`src/rtl/writeback_unit.sv`:
```
// Writeback stage: merges ALU and load results into the register file write port.
// Each source owns a one-entry holding register; one entry is written per cycle.
module writeback_unit #(
  parameter int XLEN         = 32,
  parameter int STARVE_LIMIT = 4
) (
  input  logic            clk_i,
  input  logic            resetn_i,
  input  logic            alu_valid_i,
  output logic            alu_ready_o,
  input  logic [4:0]      alu_rd_i,
  input  logic [XLEN-1:0] alu_data_i,
  input  logic            ld_valid_i,
  output logic            ld_ready_o,
  input  logic [4:0]      ld_rd_i,
  input  logic [2:0]      ld_funct3_i,
  input  logic [1:0]      ld_offset_i,
  input  logic [XLEN-1:0] ld_word_i,
  output logic            rf_we_o,
  output logic [4:0]      rf_w_o,
  output logic [XLEN-1:0] rf_data_o,
  output logic            wb_err_o,
  output logic            busy_o
);

  localparam int SW = $clog2(STARVE_LIMIT + 1);

  logic            alu_full_q, alu_full_d;
  logic [4:0]      alu_rd_q, alu_rd_d;
  logic [XLEN-1:0] alu_data_q, alu_data_d;
  logic            ld_full_q, ld_full_d;
  logic [4:0]      ld_rd_q, ld_rd_d;
  logic [XLEN-1:0] ld_data_q, ld_data_d;
  logic            ld_older_q, ld_older_d;
  logic [SW-1:0]   streak_q, streak_d;
  logic            err_q, err_d;

  logic            alu_issue, ld_issue, starve, same_rd;
  logic            alu_cap, ld_cap, ld_illegal;
  logic [7:0]      ld_byte;
  logic [15:0]     ld_half;
  logic [XLEN-1:0] ld_fmt;

  // Load formatting happens at acceptance so the holding reg stores the final value.
  always_comb begin
    ld_byte = ld_word_i[7:0];
    case (ld_offset_i)
      2'd1:    ld_byte = ld_word_i[15:8];
      2'd2:    ld_byte = ld_word_i[23:16];
      2'd3:    ld_byte = ld_word_i[31:24];
      default: ld_byte = ld_word_i[7:0];
    endcase
    ld_half    = ld_offset_i[1] ? ld_word_i[31:16] : ld_word_i[15:0];
    ld_illegal = 1'b0;
    case (ld_funct3_i)
      3'b000:  ld_fmt = {{(XLEN-8){ld_byte[7]}}, ld_byte};
      3'b100:  ld_fmt = {{(XLEN-8){1'b0}}, ld_byte};
      3'b001:  ld_fmt = {{(XLEN-16){ld_half[15]}}, ld_half};
      3'b101:  ld_fmt = {{(XLEN-16){1'b0}}, ld_half};
      3'b010:  ld_fmt = ld_word_i;
      default: begin
        ld_fmt     = ld_word_i;
        ld_illegal = 1'b1;
      end
    endcase
  end

  // Equal destinations must retire in capture order; otherwise loads win until the
  // waiting ALU entry has been passed over STARVE_LIMIT times.
  always_comb begin
    same_rd   = (alu_rd_q == ld_rd_q);
    starve    = (streak_q == SW'(STARVE_LIMIT));
    ld_issue  = ld_full_q & (~alu_full_q | (same_rd ? ld_older_q : ~starve));
    alu_issue = alu_full_q & ~ld_issue;
  end

  assign alu_ready_o = ~alu_full_q | alu_issue;
  assign ld_ready_o  = ~ld_full_q | ld_issue;
  assign alu_cap     = alu_valid_i & alu_ready_o & (alu_rd_i != 5'd0);
  assign ld_cap      = ld_valid_i & ld_ready_o & (ld_rd_i != 5'd0);
  assign busy_o      = alu_full_q | ld_full_q;
  assign wb_err_o    = err_q;

  always_comb begin
    rf_we_o   = 1'b0;
    rf_w_o    = 5'd0;
    rf_data_o = '0;
    if (ld_issue) begin
      rf_we_o   = 1'b1;
      rf_w_o    = ld_rd_q;
      rf_data_o = ld_data_q;
    end else if (alu_issue) begin
      rf_we_o   = 1'b1;
      rf_w_o    = alu_rd_q;
      rf_data_o = alu_data_q;
    end
  end

  always_comb begin
    alu_full_d = alu_cap | (alu_full_q & ~alu_issue);
    alu_rd_d   = alu_cap ? alu_rd_i : alu_rd_q;
    alu_data_d = alu_cap ? alu_data_i : alu_data_q;
    ld_full_d  = ld_cap | (ld_full_q & ~ld_issue);
    ld_rd_d    = ld_cap ? ld_rd_i : ld_rd_q;
    ld_data_d  = ld_cap ? ld_fmt : ld_data_q;
    err_d      = ld_valid_i & ld_ready_o & ld_illegal;

    ld_older_d = ld_older_q;
    if (ld_cap && alu_cap)  ld_older_d = 1'b1;
    else if (ld_cap)        ld_older_d = 1'b0;
    else if (alu_cap)       ld_older_d = 1'b1;

    streak_d = streak_q;
    if (!alu_full_q || alu_issue)  streak_d = '0;
    else if (ld_issue && !starve)  streak_d = streak_q + 1'b1;
  end

  always_ff @(posedge clk_i or negedge resetn_i) begin
    if (!resetn_i) begin
      alu_full_q <= 1'b0;
      alu_rd_q   <= 5'd0;
      alu_data_q <= '0;
      ld_full_q  <= 1'b0;
      ld_rd_q    <= 5'd0;
      ld_data_q  <= '0;
      ld_older_q <= 1'b0;
      streak_q   <= '0;
      err_q      <= 1'b0;
    end else begin
      alu_full_q <= alu_full_d;
      alu_rd_q   <= alu_rd_d;
      alu_data_q <= alu_data_d;
      ld_full_q  <= ld_full_d;
      ld_rd_q    <= ld_rd_d;
      ld_data_q  <= ld_data_d;
      ld_older_q <= ld_older_d;
      streak_q   <= streak_d;
      err_q      <= err_d;
    end
  end

endmodule

```
`config.mk`:
```
export PLATFORM = asap7
export DESIGN_NAME = writeback_unit
export DESIGN_NICKNAME = d
export VERILOG_FILES = /design/src/rtl/writeback_unit.sv
export SDC_FILE = /design/constraint.sdc
export NUM_CORES = 1
export LEC_CHECK = 0
export ABC_CLOCK_PERIOD_IN_PS = 875
export BUFFER_PORTS_ARGS = -buffer_cell BUFx2_ASAP7_75t_R
export CAP_MARGIN = 20
export CORE_ASPECT_RATIO = 2
export CORE_MARGIN = 3
export CORE_UTILIZATION = 25
export CORNER = TC
export CTS_CLUSTER_DIAMETER = 25
export CTS_CLUSTER_SIZE = 16
export DETAILED_ROUTE_END_ITERATION = 10
export MAX_ROUTING_LAYER = M5
export SYNTH_ARGS = -nofsm -noshare
export SYNTH_HDL_FRONTEND = slang
export SYNTH_SLANG_ARGS = --single-unit
```
`constraint.sdc`:
```
# times in ps, capacitances in fF
create_clock -name clk_i -period 875 [get_ports clk_i]
set_input_delay 131.25 -clock clk_i [delete_from_list [all_inputs] [get_ports clk_i]]
set_output_delay 131.25 -clock clk_i [all_outputs]
set_load 5 [all_outputs]
```
## Yosys cells after proc, flatten, opt, wreduce, memory -nomap -nowiden

Index checks and enable logic that the tools add are counted.
W data, S select, Z words.

| cells by class | value |
|---|---|
| multiplexer cells | 16 |
| equality and inequality tests | 9 |
| div/mod/pow operators | 0 |
| $add $sub $neg | 1 |
| multipliers | 0 |
| bitwise logic cells | 20 |
| shift operators | 0 |
| reduce and logical (&&, ||, !) cells | 11 |
| magnitude comparators | 0 |

Operator list:

| cell | count |
|---|---|
| $pmux W32 S4 | 1 |
| $mux W32 | 2 |
| $pmux W8 S3 | 1 |
| $mux W16 | 1 |
| $mux W5 | 2 |
| $reduce_bool A5 Y1 | 2 |
| $and A1 B1 Y1 | 9 |
| $eq A3 B3 Y1 const B | 3 |
| $mux W1 | 7 |
| $mux W3 | 2 |
| $or A1 B1 Y1 | 6 |
| $eq A5 B5 Y1 | 1 |
| $not A1 Y1 | 5 |
| $reduce_or A5 Y1 | 1 |
| $eq A2 B2 Y1 const B | 2 |
| $add A3 B1 Y3 const B | 1 |
| $eq A3 B1 Y1 const B | 1 |
| $eq A3 B2 Y1 const B | 1 |
| $logic_not A3 Y1 | 1 |
| $reduce_bool A3 Y1 | 1 |
| $eq A2 B1 Y1 const B | 1 |
| $logic_and A1 B1 Y1 | 2 |
| $logic_not A1 Y1 | 2 |
| $reduce_bool A2 Y1 | 1 |
| $logic_or A1 B1 Y1 | 1 |

| word-level totals | value |
|---|---|
| bits in latches | 0 |
| ROM bits | 0 |
| output and inout port bits | 42 |
| bits in writable memories | 0 |
| register bits after elaboration | 81 |
| logic and storage cells | 66 |
| input port bits | 83 |
| memories | 0 |

## Logic depth before layout (Yosys ltp)

Gate-level depths: netlist (run 1).

| logic depth | value |
|---|---|
| word-level depth | 13 |
| mapped depth | 9 |
| gate-level depth less buffers | 6 |

## Worst setup path before layout (run 1)

No wires, ideal clock.

| path | value |
|---|---|
| path type | reg-to-output |
| start | register ld_rd_q[4] |
| end | output rf_data_o[10] |
| path slack | 430.0 ps |
| arrival time | 313.8 ps |
| buffers on the path | 1 |
| cell stages (with the launch flop) | 7 |
| path through | DFFASRHQNx1 XOR2x2 OR5x1 OR3x1 NAND3x1 BUFx6f OAI21x1 |

| between the ends | value |
|---|---|
| longest elaborated chain between the ends | 8 |

RTL lines:

| element | RTL line | RTL |
|---|---|---|
| start: declaration | 32 | `logic [4:0] ld_rd_q, ld_rd_d;` |
| start signal: assignment | 134 | `ld_rd_q <= ld_rd_d;` |
| $eq A5 B5 Y1 * | 71 | `same_rd = (alu_rd_q == ld_rd_q);` |
| $mux W1 * | 73 | `ld_issue = ld_full_q & (~alu_full_q \| (same_rd ? ld_older_q : ~starve));` |
| $or A1 B1 Y1 * | 73 |  |
| $and A1 B1 Y1 * | 73 |  |
| $not A1 Y1 | 74 | `alu_issue = alu_full_q & ~ld_issue;` |
| $and A1 B1 Y1 | 74 |  |
| $mux W32 | 92 | `end else if (alu_issue) begin` |
| $mux W32 * | 88 | `if (ld_issue) begin` |
| end: declaration | 21 | `output logic [XLEN-1:0] rf_data_o,` |

Every way passes the cells marked *; elsewhere a longest branch is shown, timed or not.

## Final worst setup path (run 1)

| path | value |
|---|---|
| start | register ld_rd_q[4] |
| end | output rf_data_o[13] |

The elaborated chain is that of the path after synthesis.

==> results of run 1 <==
## path summary, 6_finish.rpt
check	cells past startpoint	slack, ps	endpoint
max	7	251	rf_data_o[13]
min	1	67	alu_data_q[31]
max reg2reg	7	429	ld_data_q[28]
min reg2reg	2	70	alu_data_q[19]
max in group asynchronous	4	659	ld_rd_q[3]
min in group clk_i	2	70	alu_data_q[19]
## worst reg2reg max path: stages (launching register included)
cell and delay, ps:
DFFASRHQNx1 83, XNOR2x2 39, AND5x1 46, OAI22x1 20
AO21x2 90, BUFx3 96, NAND2x1 31, OA21x2 24
## layer usage
layer	vias to the layer above	part of all wire
M5	0	0.060
M3	307	0.46
M6	0	0
M4	58	0.14
M2	2997	0.34
M7	-	0
M1	1955	-
## area by class of cell
type | count | area, sq um | share of cell area
Inverter | 15 | 0.656 | 0.00757
Clock inverter | 5 | 0.481 | 0.00555
Tie cell | 81 | 3.54 | 0.0409
Timing Repair Buffer | 131 | 10.1 | 0.117
Multi-Input combinational cell | 339 | 34.4 | 0.396
Clock buffer | 11 | 1.82 | 0.0210
Sequential cell | 81 | 30.7 | 0.354
Tap cell | 172 | 5.02 | 0.0578
## power groups by stage
stage	clock [mW]	sequential (mW)	combinational, mW
6_report	0.0862	0.130	0.114
3_3_place_gp	0	0.133	0.113
5_1_grt	0.0912	0.131	0.120
3_5_place_dp	0	0.132	0.114
2_1_floorplan	0	0.128	0.0888
4_1_cts	0.0877	0.130	0.114
## cell families (layout without fill, tap and decap cells)
group,count (synthesis),in the layout,share of synthesized area
compound gates,177,177,0.278
xor+xnor,11,11,0.0256
buf+inv,52,162,0.0570
flops,81,81,0.445
other cells,1,81,0.000634
simple gates,151,151,0.195
## through the flow
step,instances,instance area [sq um],setup slack [ps],utilization
final,835,86.7,251,0.319
after global routing,835,86.7,234,0.319
after CTS,833,86.1,255,0.316
after detailed placement,817,83.8,319,0.308
after global placement,817,83.8,318,0.308
after floorplan,553,72.5,430,-
## state kept, by name (all words and copies together) (netlist names)
signal and count:
alu_data_q 32, ld_data_q 32, alu_rd_q 5, ld_rd_q 5, streak_q 3, alu_full_q 1
ld_full_q 1, ld_older_q 1, wb_err_o 1
## cells in the final DEF (no fill, tap or decap), types with 2 or more instances in the layout
| master | instances |
|---|---|
| OR3x1 | 43 |
| AND2x2 | 18 |
| XNOR2x2 | 5 |
| BUFx2 | 125 |
| INVx1 | 15 |
| NAND2x1 | 76 |
| OAI21x1 | 38 |
| AO21x1 | 40 |
| NOR2x1 | 2 |
| DFFASRHQNx1 | 81 |
| BUFx3 | 5 |
| AOI21x1 | 2 |
| BUFx8 | 10 |
| AO222x2 | 8 |
| AND3x1 | 5 |
| TIEHIx1 | 81 |
| OA21x2 | 70 |
| AO221x1 | 8 |
| BUFx16f | 2 |
| OR5x1 | 3 |
| XOR2x2 | 6 |
| INVx5 | 2 |
| AO21x2 | 2 |
| AO32x1 | 7 |
==> summary.txt, run 1 <==
Status
  – Run status: finished clean

Routing
  – Pre-antenna DRT Iters: 4
  – DR vias/cell: 6.37
  – M3 wire length: 1.04 mm
  – Antenna viol nets, final: 0
  – DRC errors left: 0
  – Iter 0 DRT Violations: 189
  – Total wire length: 2.27 mm
  – DR WL M4: 322 um
  – Avg WL per Cell: 2.71 um
  – Via count: 5317
  – M2 WL: 764 um

Synthesis
  – Asr flop ratio synth: 1.00
  – Synth top cells by count: 81 x DFFASRHQNx1, 76 x NAND2x1, 70 x OA21x2
  – Avg Inst Size Synth: 0.146 sq um
  – Largest cells by area after synthesis: DFFASRHQNx1 44%, OA21x2 10%, NAND2x1 9.6%, OAI21x1 6.4%, OR3x1 5.4%
  – Yosys top cell by area: DFFASRHQNx1
  – Top-count cell post-synth: DFFASRHQNx1
  – Ys Warns: 1
  – Post-synthesis register bit count: 81
  – Post-synth cell types: 27
  – Mapped Area: 69.0 sq um
  – Sequential-to-total area share from yosys stat: 0.445
  – Yosys top cell area share: 0.445
  – Synth Flop Type: DFFASRHQNx1
  – Mapped Cells: 473

Global routing
  – Global-route wire length before repair: 3.20 mm
  – Routing usage on M2: 0.0958
  – Vias in the first global route: 4855
  – Pin count of the biggest net entering global routing: 79
  – M4 Usage GRT: 0.0373
  – Total global routing overflow: 0
  – Tot GR Track Use: 0.0669
  – M3 GRT Util: 0.0980
  – GRT Max-Usage Layer: M3

Floorplan
  – Ports: 125
  – Core Area: 272 sq um
  – Die width: 17.8 um
  – Die Y: 29.5 um
  – Initial Util: 0.254
  – Site Rows: 86
  – Die ar.: 524 sq um

Timing
  – # setup viols final: 0
  – Hold_ws: 66.6 ps
  – Setup TNS: 0 ps
  – Final Max Slew Viols: 0
  – RSZ-0062 raised after global routing: no
  – Slew @ Worst Pin: 260 ps
  – Final hold viol count: 0
  – Minimum clock period after layout: 624 ps
  – Final Cycle Share: 0.713
  – Clock skew: 3.69 ps
  – Slew HR: 0.186
  – Max frequency: 1.60 GHz

Clock network
  – Skew-Pair Late Insertion Delay: 56 ps
  – CTS-repair resized insts: 0
  – CTS Sinks: 81
  – Num CTS Buffers: 9
  – CTS tree: built
  – Hold Buf Count CTS: 0
  – Setup Fix Bufs, Post-CTS: 0
  – Clk buf depth: 2
  – Worst-path clk slew: 18 ps
  – H-tree depth: 3
  – Root buffer cell: BUFx8

Power and ir drop
  – NetSw: 0.121 mW
  – Switching share of power: 0.368
  – VDD IR max: 0.000960 V
  – PD cells: 3810 nW/um^2
  – Logic pwr share: 0.346
  – Cell internal pwr: 0.209 mW
  – Clock share of power: 0.261
  – Pleak: 55.3 nW
  – Flop pwr share: 0.393
  – Overall power: 0.330 mW

Placement
  – Port bufs: 124
  – Detailed placer's ending HPWL: 1.80 mm
  – RePlAce Congestion: 0.600

Final layout
  – NumNets Final: 741
  – Fillers: 1337
  – Share of cells above drive strength 1: 0.388
  – Diodes inserted: 0
  – Syn-to-layout area delta: 25.6%

Setup path
  – WP data required: 744 ps
  – Slowest-stage cell, CP: AND3x1
  – Classification of the worst setup path: reg -> out
  – CP startpoint kind: register
  – FF-to-FF Start: ld_rd_q[4]
  – CP peak stage delay: 124 ps
  – Crit end category: output port
  – Ordered cell list for the critical path: XNOR2x2, AND5x1, OR3x2, AND3x1, OR3x1, OAI21x1, BUFx2
  – Max FO, Critical Path: 37
  – Critical Path Source: ld_rd_q[4]
  – CP Buf/Inv Count: 1
  – Crit path DAT: 492 ps
  – Top Family by Delay on Critical Path: simple AND/OR/NAND/NOR gates

Job
  – Max Cap Viol: 0

Min path
  – Hold/Removal Path Class: in -> async
(Power assumes the default switching activity.)
==> run 2: changes to the inputs <==
--- a/config.mk
+++ b/config.mk
@@ -5,7 +5,7 @@
 export SDC_FILE = /design/constraint.sdc
 export NUM_CORES = 1
 export LEC_CHECK = 0
-export ABC_CLOCK_PERIOD_IN_PS = 875
+export ABC_CLOCK_PERIOD_IN_PS = 580
 export BUFFER_PORTS_ARGS = -buffer_cell BUFx2_ASAP7_75t_R
 export CAP_MARGIN = 20
 export CORE_ASPECT_RATIO = 2
==> constraint.sdc (replaced) <==
# times in ps, capacitances in fF
create_clock -name clk_i -period 580 [get_ports clk_i]
set_input_delay 87 -clock clk_i [delete_from_list [all_inputs] [get_ports clk_i]]
set_output_delay 87 -clock clk_i [all_outputs]
set_load 5 [all_outputs]
==> run 2 against run 1 <==
Sequential cell count is the same. Clock-buffer cell count increased by 1. Register-to-register slack worse by 260 ps. Core utilization fell by 0.16 points. Critical path depth grew 1. Worst setup slack worse by 220 ps. Cell area decreased by 0.49%. Via count increased by 1.1%. Largest cell class unchanged.
==> summary.txt, run 2 (synthesized netlist as in run 1, its figures left out) <==
Global routing
  – Pin count of the biggest net entering global routing: 53 (was 79)
  – Vias in the first global route: 4921 (was 4855)
  – Global-route wire length before repair: 3.20 mm (about the same)
  – Tot GR Track Use: 0.0672 (was 0.0669)
  – Total global routing overflow: 0 (unchanged)

Routing
  – M2 WL: 785 um (was 764 um)
  – Uppermost layer routed: M5 (unchanged)
  – DR WL M4: 302 um (was 322 um)
  – DRC errors left: 0 (unchanged)
  – Antenna viol nets, final: 0 (unchanged)
  – Iter 0 DRT Violations: 131 (was 189)
  – Total wire length: 2.31 mm (was 2.27 mm)
  – M3 wire length: 1.09 mm (was 1.04 mm)
  – Pre-antenna DRT Iters: 4 (unchanged)
  – DR vias/cell: 6.44 (was 6.37)
  – Avg WL per Cell: 2.76 um (was 2.71 um)
  – Via count: 5375 (was 5317)

Clock network
  – Hold Buf Count CTS: 0 (unchanged)
  – H-tree depth: 3 (unchanged)
  – CTS Sinks: 81 (unchanged)
  – CTS-repair resized insts: 0 (unchanged)
  – Skew-Pair Late Insertion Delay: 55 ps (was 56 ps)
  – Num CTS Buffers: 9 (unchanged)
  – Worst-path clk slew: 17 ps (was 18 ps)
  – Setup Fix Bufs, Post-CTS: 0 (unchanged)
  – Clk buf depth: 2 (unchanged)
  – CTS tree: built (unchanged)
  – Root buffer cell: BUFx8 (unchanged)

Job
  – Max Cap Viol: 0 (unchanged)

Final layout
  – Commonest non-fill, non-tap cell in the layout: BUFx2 (unchanged)
  – Diodes inserted: 0 (unchanged)
  – Largest regs: alu_data_q x32, ld_data_q x32 (unchanged)
  – Syn-to-layout area delta: 25.0% (was 25.6%)
  – Post-Layout Cell Count: 835 (unchanged)
  – Most frequent cells in the layout: 126 x BUFx2, 81 x DFFASRHQNx1, 81 x TIEHIx1 (was 125 x BUFx2, 81 x DFFASRHQNx1, 81 x TIEHIx1)
  – Share of cells above drive strength 1: 0.388 (unchanged)
  – NumNets Final: 741 (unchanged)

Power and ir drop
  – Pleak: 54.6 nW (was 55.3 nW)
  – Logic pwr share: 0.345 (was 0.346)
  – VDD IR max: 0.00124 V (was 0.000960 V)
  – Clock share of power: 0.258 (was 0.261)
  – NetSw: 0.182 mW (was 0.121 mW)
  – Flop pwr share: 0.397 (was 0.393)
  – Switching share of power: 0.368 (about the same)
  – Overall power: 0.496 mW (was 0.330 mW)
  – Cell internal pwr: 0.314 mW (was 0.209 mW)
  – PD cells: 5750 nW/um^2 (was 3810 nW/um^2)

Placement
  – Port bufs: 124 (unchanged)
  – DP Cell Count: 819 (was 817)
  – Detailed placer's ending HPWL: 1.86 mm (was 1.80 mm)
  – RePlAce Congestion: 0.587 (was 0.600)

Floorplan
  – Core Area: 272 sq um (unchanged)
  – Initial Util: 0.254 (unchanged)
  – Die ar.: 524 sq um (unchanged)
  – Ports: 125 (unchanged)
  – Die Y: 29.5 um (unchanged)
  – Die width: 17.8 um (unchanged)
  – Site Rows: 86 (unchanged)

Setup path
  – Classification of the worst setup path: reg -> out (unchanged)
  – Max FO, Critical Path: 19 (was 37)
  – Crit end category: output port (unchanged)
  – CP startpoint kind: register (unchanged)
  – WP data required: 493 ps (was 744 ps)
  – Crit path DAT: 462 ps (was 492 ps)

Timing
  – Final Max Slew Viols: 0 (unchanged)
  – RSZ-0062 raised after global routing: no (unchanged)
  – Max frequency: 1.82 GHz
  – Clock skew: 3.29 ps (was 3.69 ps)
  – Minimum clock period after layout: 549 ps
  – Final Cycle Share: 0.946
  – Final hold viol count: 0 (unchanged)
  – Slew @ Worst Pin: 166 ps (was 260 ps)
  – Setup TNS: 0 ps (unchanged)
  – # setup viols final: 0 (unchanged)
  – Slew HR: 0.482 (was 0.186)

Status
  – Run status: finished clean (unchanged)

Min path
  – Hold/Removal Path Class: in -> reg (was in -> async)
[run 2: power groups by stage]
stage | Sequential, mW | Clock [mW] | Combinational [mW]
floorplan | 0.193 | 0 | 0.134
global placement | 0.201 | 0 | 0.171
detailed placement | 0.201 | 0 | 0.172
CTS | 0.198 | 0.130 | 0.172
global route | 0.199 | 0.135 | 0.179
finish | 0.197 | 0.128 | 0.171
[run 2: area by class of cell]
| cell class | count | area, sq um |
|---|---|---|
| fillers | 1369 | 186 |
| clock buffers | 12 | 1.90 |
| well taps | 172 | 5.02 |
| inverters | 15 | 0.656 |
| repair buffers | 131 | 9.77 |
| tie cells | 81 | 3.54 |
| flip-flops and latches | 81 | 30.7 |
| multi-input cells | 339 | 34.4 |
| clock inverters | 4 | 0.335 |
[run 2: layer usage]
| metal | global-route usage | vias up |
|---|---|---|
| M1 | - | 1955 |
| M2 | 0.0945 | 3053 |
| M3 | 0.102 | 310 |
| M4 | 0.0336 | 57 |
| M5 | 0.0231 | 0 |
| M6 | - | 0 |
| M7 | - | - |
[run 2: worst paths after layout]
check	start	endpoint	slack [ps]	cells past startpoint
worst max-delay path	ld_rd_q[4]	rf_data_o[18]	31	8
worst min-delay path	ld_valid_i	wb_err_o	51	2
worst max register to register	ld_rd_q[4]	ld_data_q[23]	173	7
worst min register to register	alu_data_q[12]	alu_data_q[12]	70	2
max in group asynchronous	resetn_i	wb_err_o	381	2
min in group asynchronous	resetn_i	alu_rd_q[2]	54	1
[run 2: critical path, stage by stage, from the launching register on]
cell and delay (ps):
DFFASRHQNx1 80, XOR2x2 41, OR5x1 52, OR3x1 37
AND3x1 63, BUFx6f 46, OR3x1 36, OAI21x1 9
BUFx2 33
[run 2: per-stage QoR]
stage                      util  area (sq um)  worst slack (ps)  hold slack [ps]
final                     0.317          86.3              31.0             51.1
after global routing      0.317          86.3              21.2             47.2
after CTS                 0.317          86.3              31.6             47.3
after detailed placement  0.309          84.1              95.6             70.2
after global placement    0.309          84.1              96.0             69.7
after floorplan               -          72.5               179             65.8
==> run 3: changes to the inputs <==
--- a/config.mk
+++ b/config.mk
@@ -16,6 +16,7 @@
 export CTS_CLUSTER_SIZE = 16
 export DETAILED_ROUTE_END_ITERATION = 10
 export MAX_ROUTING_LAYER = M5
+export SKIP_LAST_GASP = 1
 export SYNTH_ARGS = -nofsm -noshare
 export SYNTH_HDL_FRONTEND = slang
 export SYNTH_SLANG_ARGS = --single-unit
==> constraint.sdc (replaced) <==
# times in ps, capacitances in fF
create_clock -name clk_i -period 580 [get_ports clk_i]
set_input_delay 87 -clock clk_i [delete_from_list [all_inputs] [get_ports clk_i]]
set_output_delay 87 -clock clk_i [all_outputs]
set_load 10 [all_outputs]
==> run 3 against run 2 <==
Via count down 0.37%. Cell area grew 0.88%. First-iteration DRC count increased by 33%. Sequential share of layout area down 0.31 points. Register-to-register slack about the same. Largest power group is now combinational cells.
==> summary.txt, run 3 (synthesized netlist as in run 1, its figures left out) <==
Timing
  – RSZ-0062 raised after global routing: no (unchanged)
  – Minimum clock period after layout: 557 ps (was 549 ps)
  – Final hold viol count: 0 (unchanged)
  – Slew HR: 0.510 (was 0.482)
  – # setup viols final: 0 (unchanged)
  – Hold_ws: 24.9 ps (was 51.1 ps)
  – Final Max Slew Viols: 0 (unchanged)
  – Setup TNS: 0 ps (unchanged)
  – Max frequency: 1.80 GHz (was 1.82 GHz)
  – Slew @ Worst Pin: 157 ps (was 166 ps)
  – Clock skew: 3.01 ps (was 3.29 ps)
  – Final Cycle Share: 0.960 (was 0.946)

Final layout
  – NumNets Final: 742 (was 741)
  – Post-layout util: 0.320 (was 0.317)
  – Share of cells above drive strength 1: 0.388 (unchanged)
  – Syn-to-layout area delta: 26.1% (was 25.0%)
  – Most frequent cells in the layout: 124 x BUFx2, 81 x DFFASRHQNx1, 81 x TIEHIx1 (was 126 x BUFx2, 81 x DFFASRHQNx1, 81 x TIEHIx1)
  – Diodes inserted: 0 (unchanged)
  – Fillers: 1339 (was 1369)
  – Design Area, Final: 87.1 sq um (was 86.3 sq um)
  – Largest regs: alu_data_q x32, ld_data_q x32 (unchanged)
  – Commonest non-fill, non-tap cell in the layout: BUFx2 (unchanged)

Clock network
  – Clk buf depth: 2 (unchanged)
  – CTS tree: built (unchanged)
  – Hold Buf Count CTS: 0 (unchanged)
  – Skew-Pair Late Insertion Delay: 55 ps (about the same)
  – CTS Sinks: 81 (unchanged)
  – H-tree depth: 3 (unchanged)
  – CTS-repair resized insts: 0 (unchanged)
  – Setup Fix Bufs, Post-CTS: 0 (unchanged)
  – Root buffer cell: BUFx8 (unchanged)
  – Worst-path clk slew: 17 ps (about the same)
  – Num CTS Buffers: 9 (unchanged)

Routing
  – DR vias/cell: 6.41 (was 6.44)
  – Total wire length: 2.29 mm (was 2.31 mm)
  – Avg WL per Cell: 2.74 um (was 2.76 um)
  – Antenna viol nets, final: 0 (unchanged)
  – DRC errors left: 0 (unchanged)
  – Pre-antenna DRT Iters: 4 (unchanged)
  – Via count: 5355 (was 5375)
  – Iter 0 DRT Violations: 174 (was 131)

Setup path
  – CP startpoint kind: register (unchanged)
  – Crit end category: output port (unchanged)
  – Slowest-stage cell, CP: DFFASRHQNx1 (unchanged)
  – Crit path DAT: 470 ps (was 462 ps)
  – WP data required: 493 ps (about the same)
  – Worst path most repeated cell: OR3x1 (unchanged)
  – Classification of the worst setup path: reg -> out (unchanged)
  – Ordered cell list for the critical path: XOR2x2, OR5x1, OR3x1, AND3x1, BUFx6f, OR3x1, OAI21x1, BUFx2 (unchanged)
  – Max FO, Critical Path: 19 (unchanged)
  – Register-to-register setup slack: 172 ps (was 173 ps)
  – CP peak stage delay: 81 ps (was 80 ps)

Global routing
  – Tot GR Track Use: 0.0666 (was 0.0672)
  – Total global routing overflow: 0 (unchanged)
  – Vias in the first global route: 4752 (was 4921)
  – Pin count of the biggest net entering global routing: 78 (was 53)
  – Global-route wire length before repair: 3.17 mm (was 3.20 mm)

Floorplan
  – Site Rows: 86 (unchanged)
  – Die ar.: 524 sq um (unchanged)
  – Core Area: 272 sq um (unchanged)
  – Die width: 17.8 um (unchanged)
  – Die Y: 29.5 um (unchanged)
  – Initial Util: 0.254 (unchanged)
  – Ports: 125 (unchanged)

Placement
  – Detailed placer's ending HPWL: 1.83 mm (was 1.86 mm)
  – Port bufs: 124 (unchanged)
  – RePlAce Congestion: 0.580 (was 0.587)
  – Post-DP Area: 84.0 sq um (was 84.1 sq um)

Power and ir drop
  – Overall power: 0.527 mW (was 0.496 mW)
  – Pleak: 55.9 nW (was 54.6 nW)
  – VDD IR max: 0.00148 V (was 0.00124 V)
  – PD cells: 6050 nW/um^2 (was 5750 nW/um^2)

Job
  – Max Cap Viol: 0 (unchanged)

Min path
  – Hold/Removal Path Class: in -> async (was in -> reg)

Status
  – Run status: finished clean (unchanged)
## run 3: cell types whose count changed in the layout (fill, tap and decap cells not counted)
cell,previous run,this run
BUFx6f,2,3
INVx5,1,0
BUFx8,10,11
INVx4,1,3
BUFx24,0,1
BUFx2,126,124
BUFx3,5,3
BUFx16f,0,1
INVx3,2,1
## run 3: routing by layer
metal  vias to the layer above  wire length (um)  global-route usage
M1                        1956                 -                   -
M2                        3016               767              0.0941
M5                           0               171              0.0281
M3                         325              1020              0.0951
M4                          58               322              0.0360
M6                           0                 0                   -
M7                           -                 0                   -
## run 3: path summary, 6_finish.rpt
kind	depth (start not counted)	startpoint	end
max in group asynchronous	4	resetn_i	wb_err_o
min in group clk_i	2	ld_valid_i	wb_err_o
setup reg to reg	7	ld_rd_q[0]	ld_data_q[22]
hold reg to reg	2	alu_data_q[1]	alu_data_q[1]
hold / removal	1	resetn_i	alu_data_q[0]
setup / recovery	8	ld_rd_q[4]	rf_data_o[17]
## run 3: critical path: cells and delay by family, from the launching register on
kind	cells	cell delay, ps
buf+inv	2	89
simple gates	4	185
flops	1	81
compound gates	1	9
xor+xnor	1	40
## run 3: metrics by stage
stage | std cells | worst slack, ps
2_1_floorplan | 553 | 165
3_3_place_gp | 818 | 88.5
3_5_place_dp | 818 | 88.1
4_1_cts | 833 | 25.1
5_1_grt | 835 | 10.8
6_report | 835 | 23.4
## run 3: cell type report
class                           instances  area [sq um]  area share
Clock buffer                           11          1.92      0.0221
Tie cell                               81          3.54      0.0407
Multi-Input combinational cell        339          34.4       0.395
Clock inverter                          4         0.335     0.00385
Sequential cell                        81          30.7       0.353
Timing Repair Buffer                  132          10.5       0.121
Tap cell                              172          5.02      0.0576
Inverter                               15         0.656     0.00754
## run 3: where the power goes
part / switching, mW / total, mW / internal (mW)
Combinational: 0.121 / 0.200 / 0.0795
Sequential: 0.0260 / 0.197 / 0.171
Clock: 0.0628 / 0.130 / 0.0674
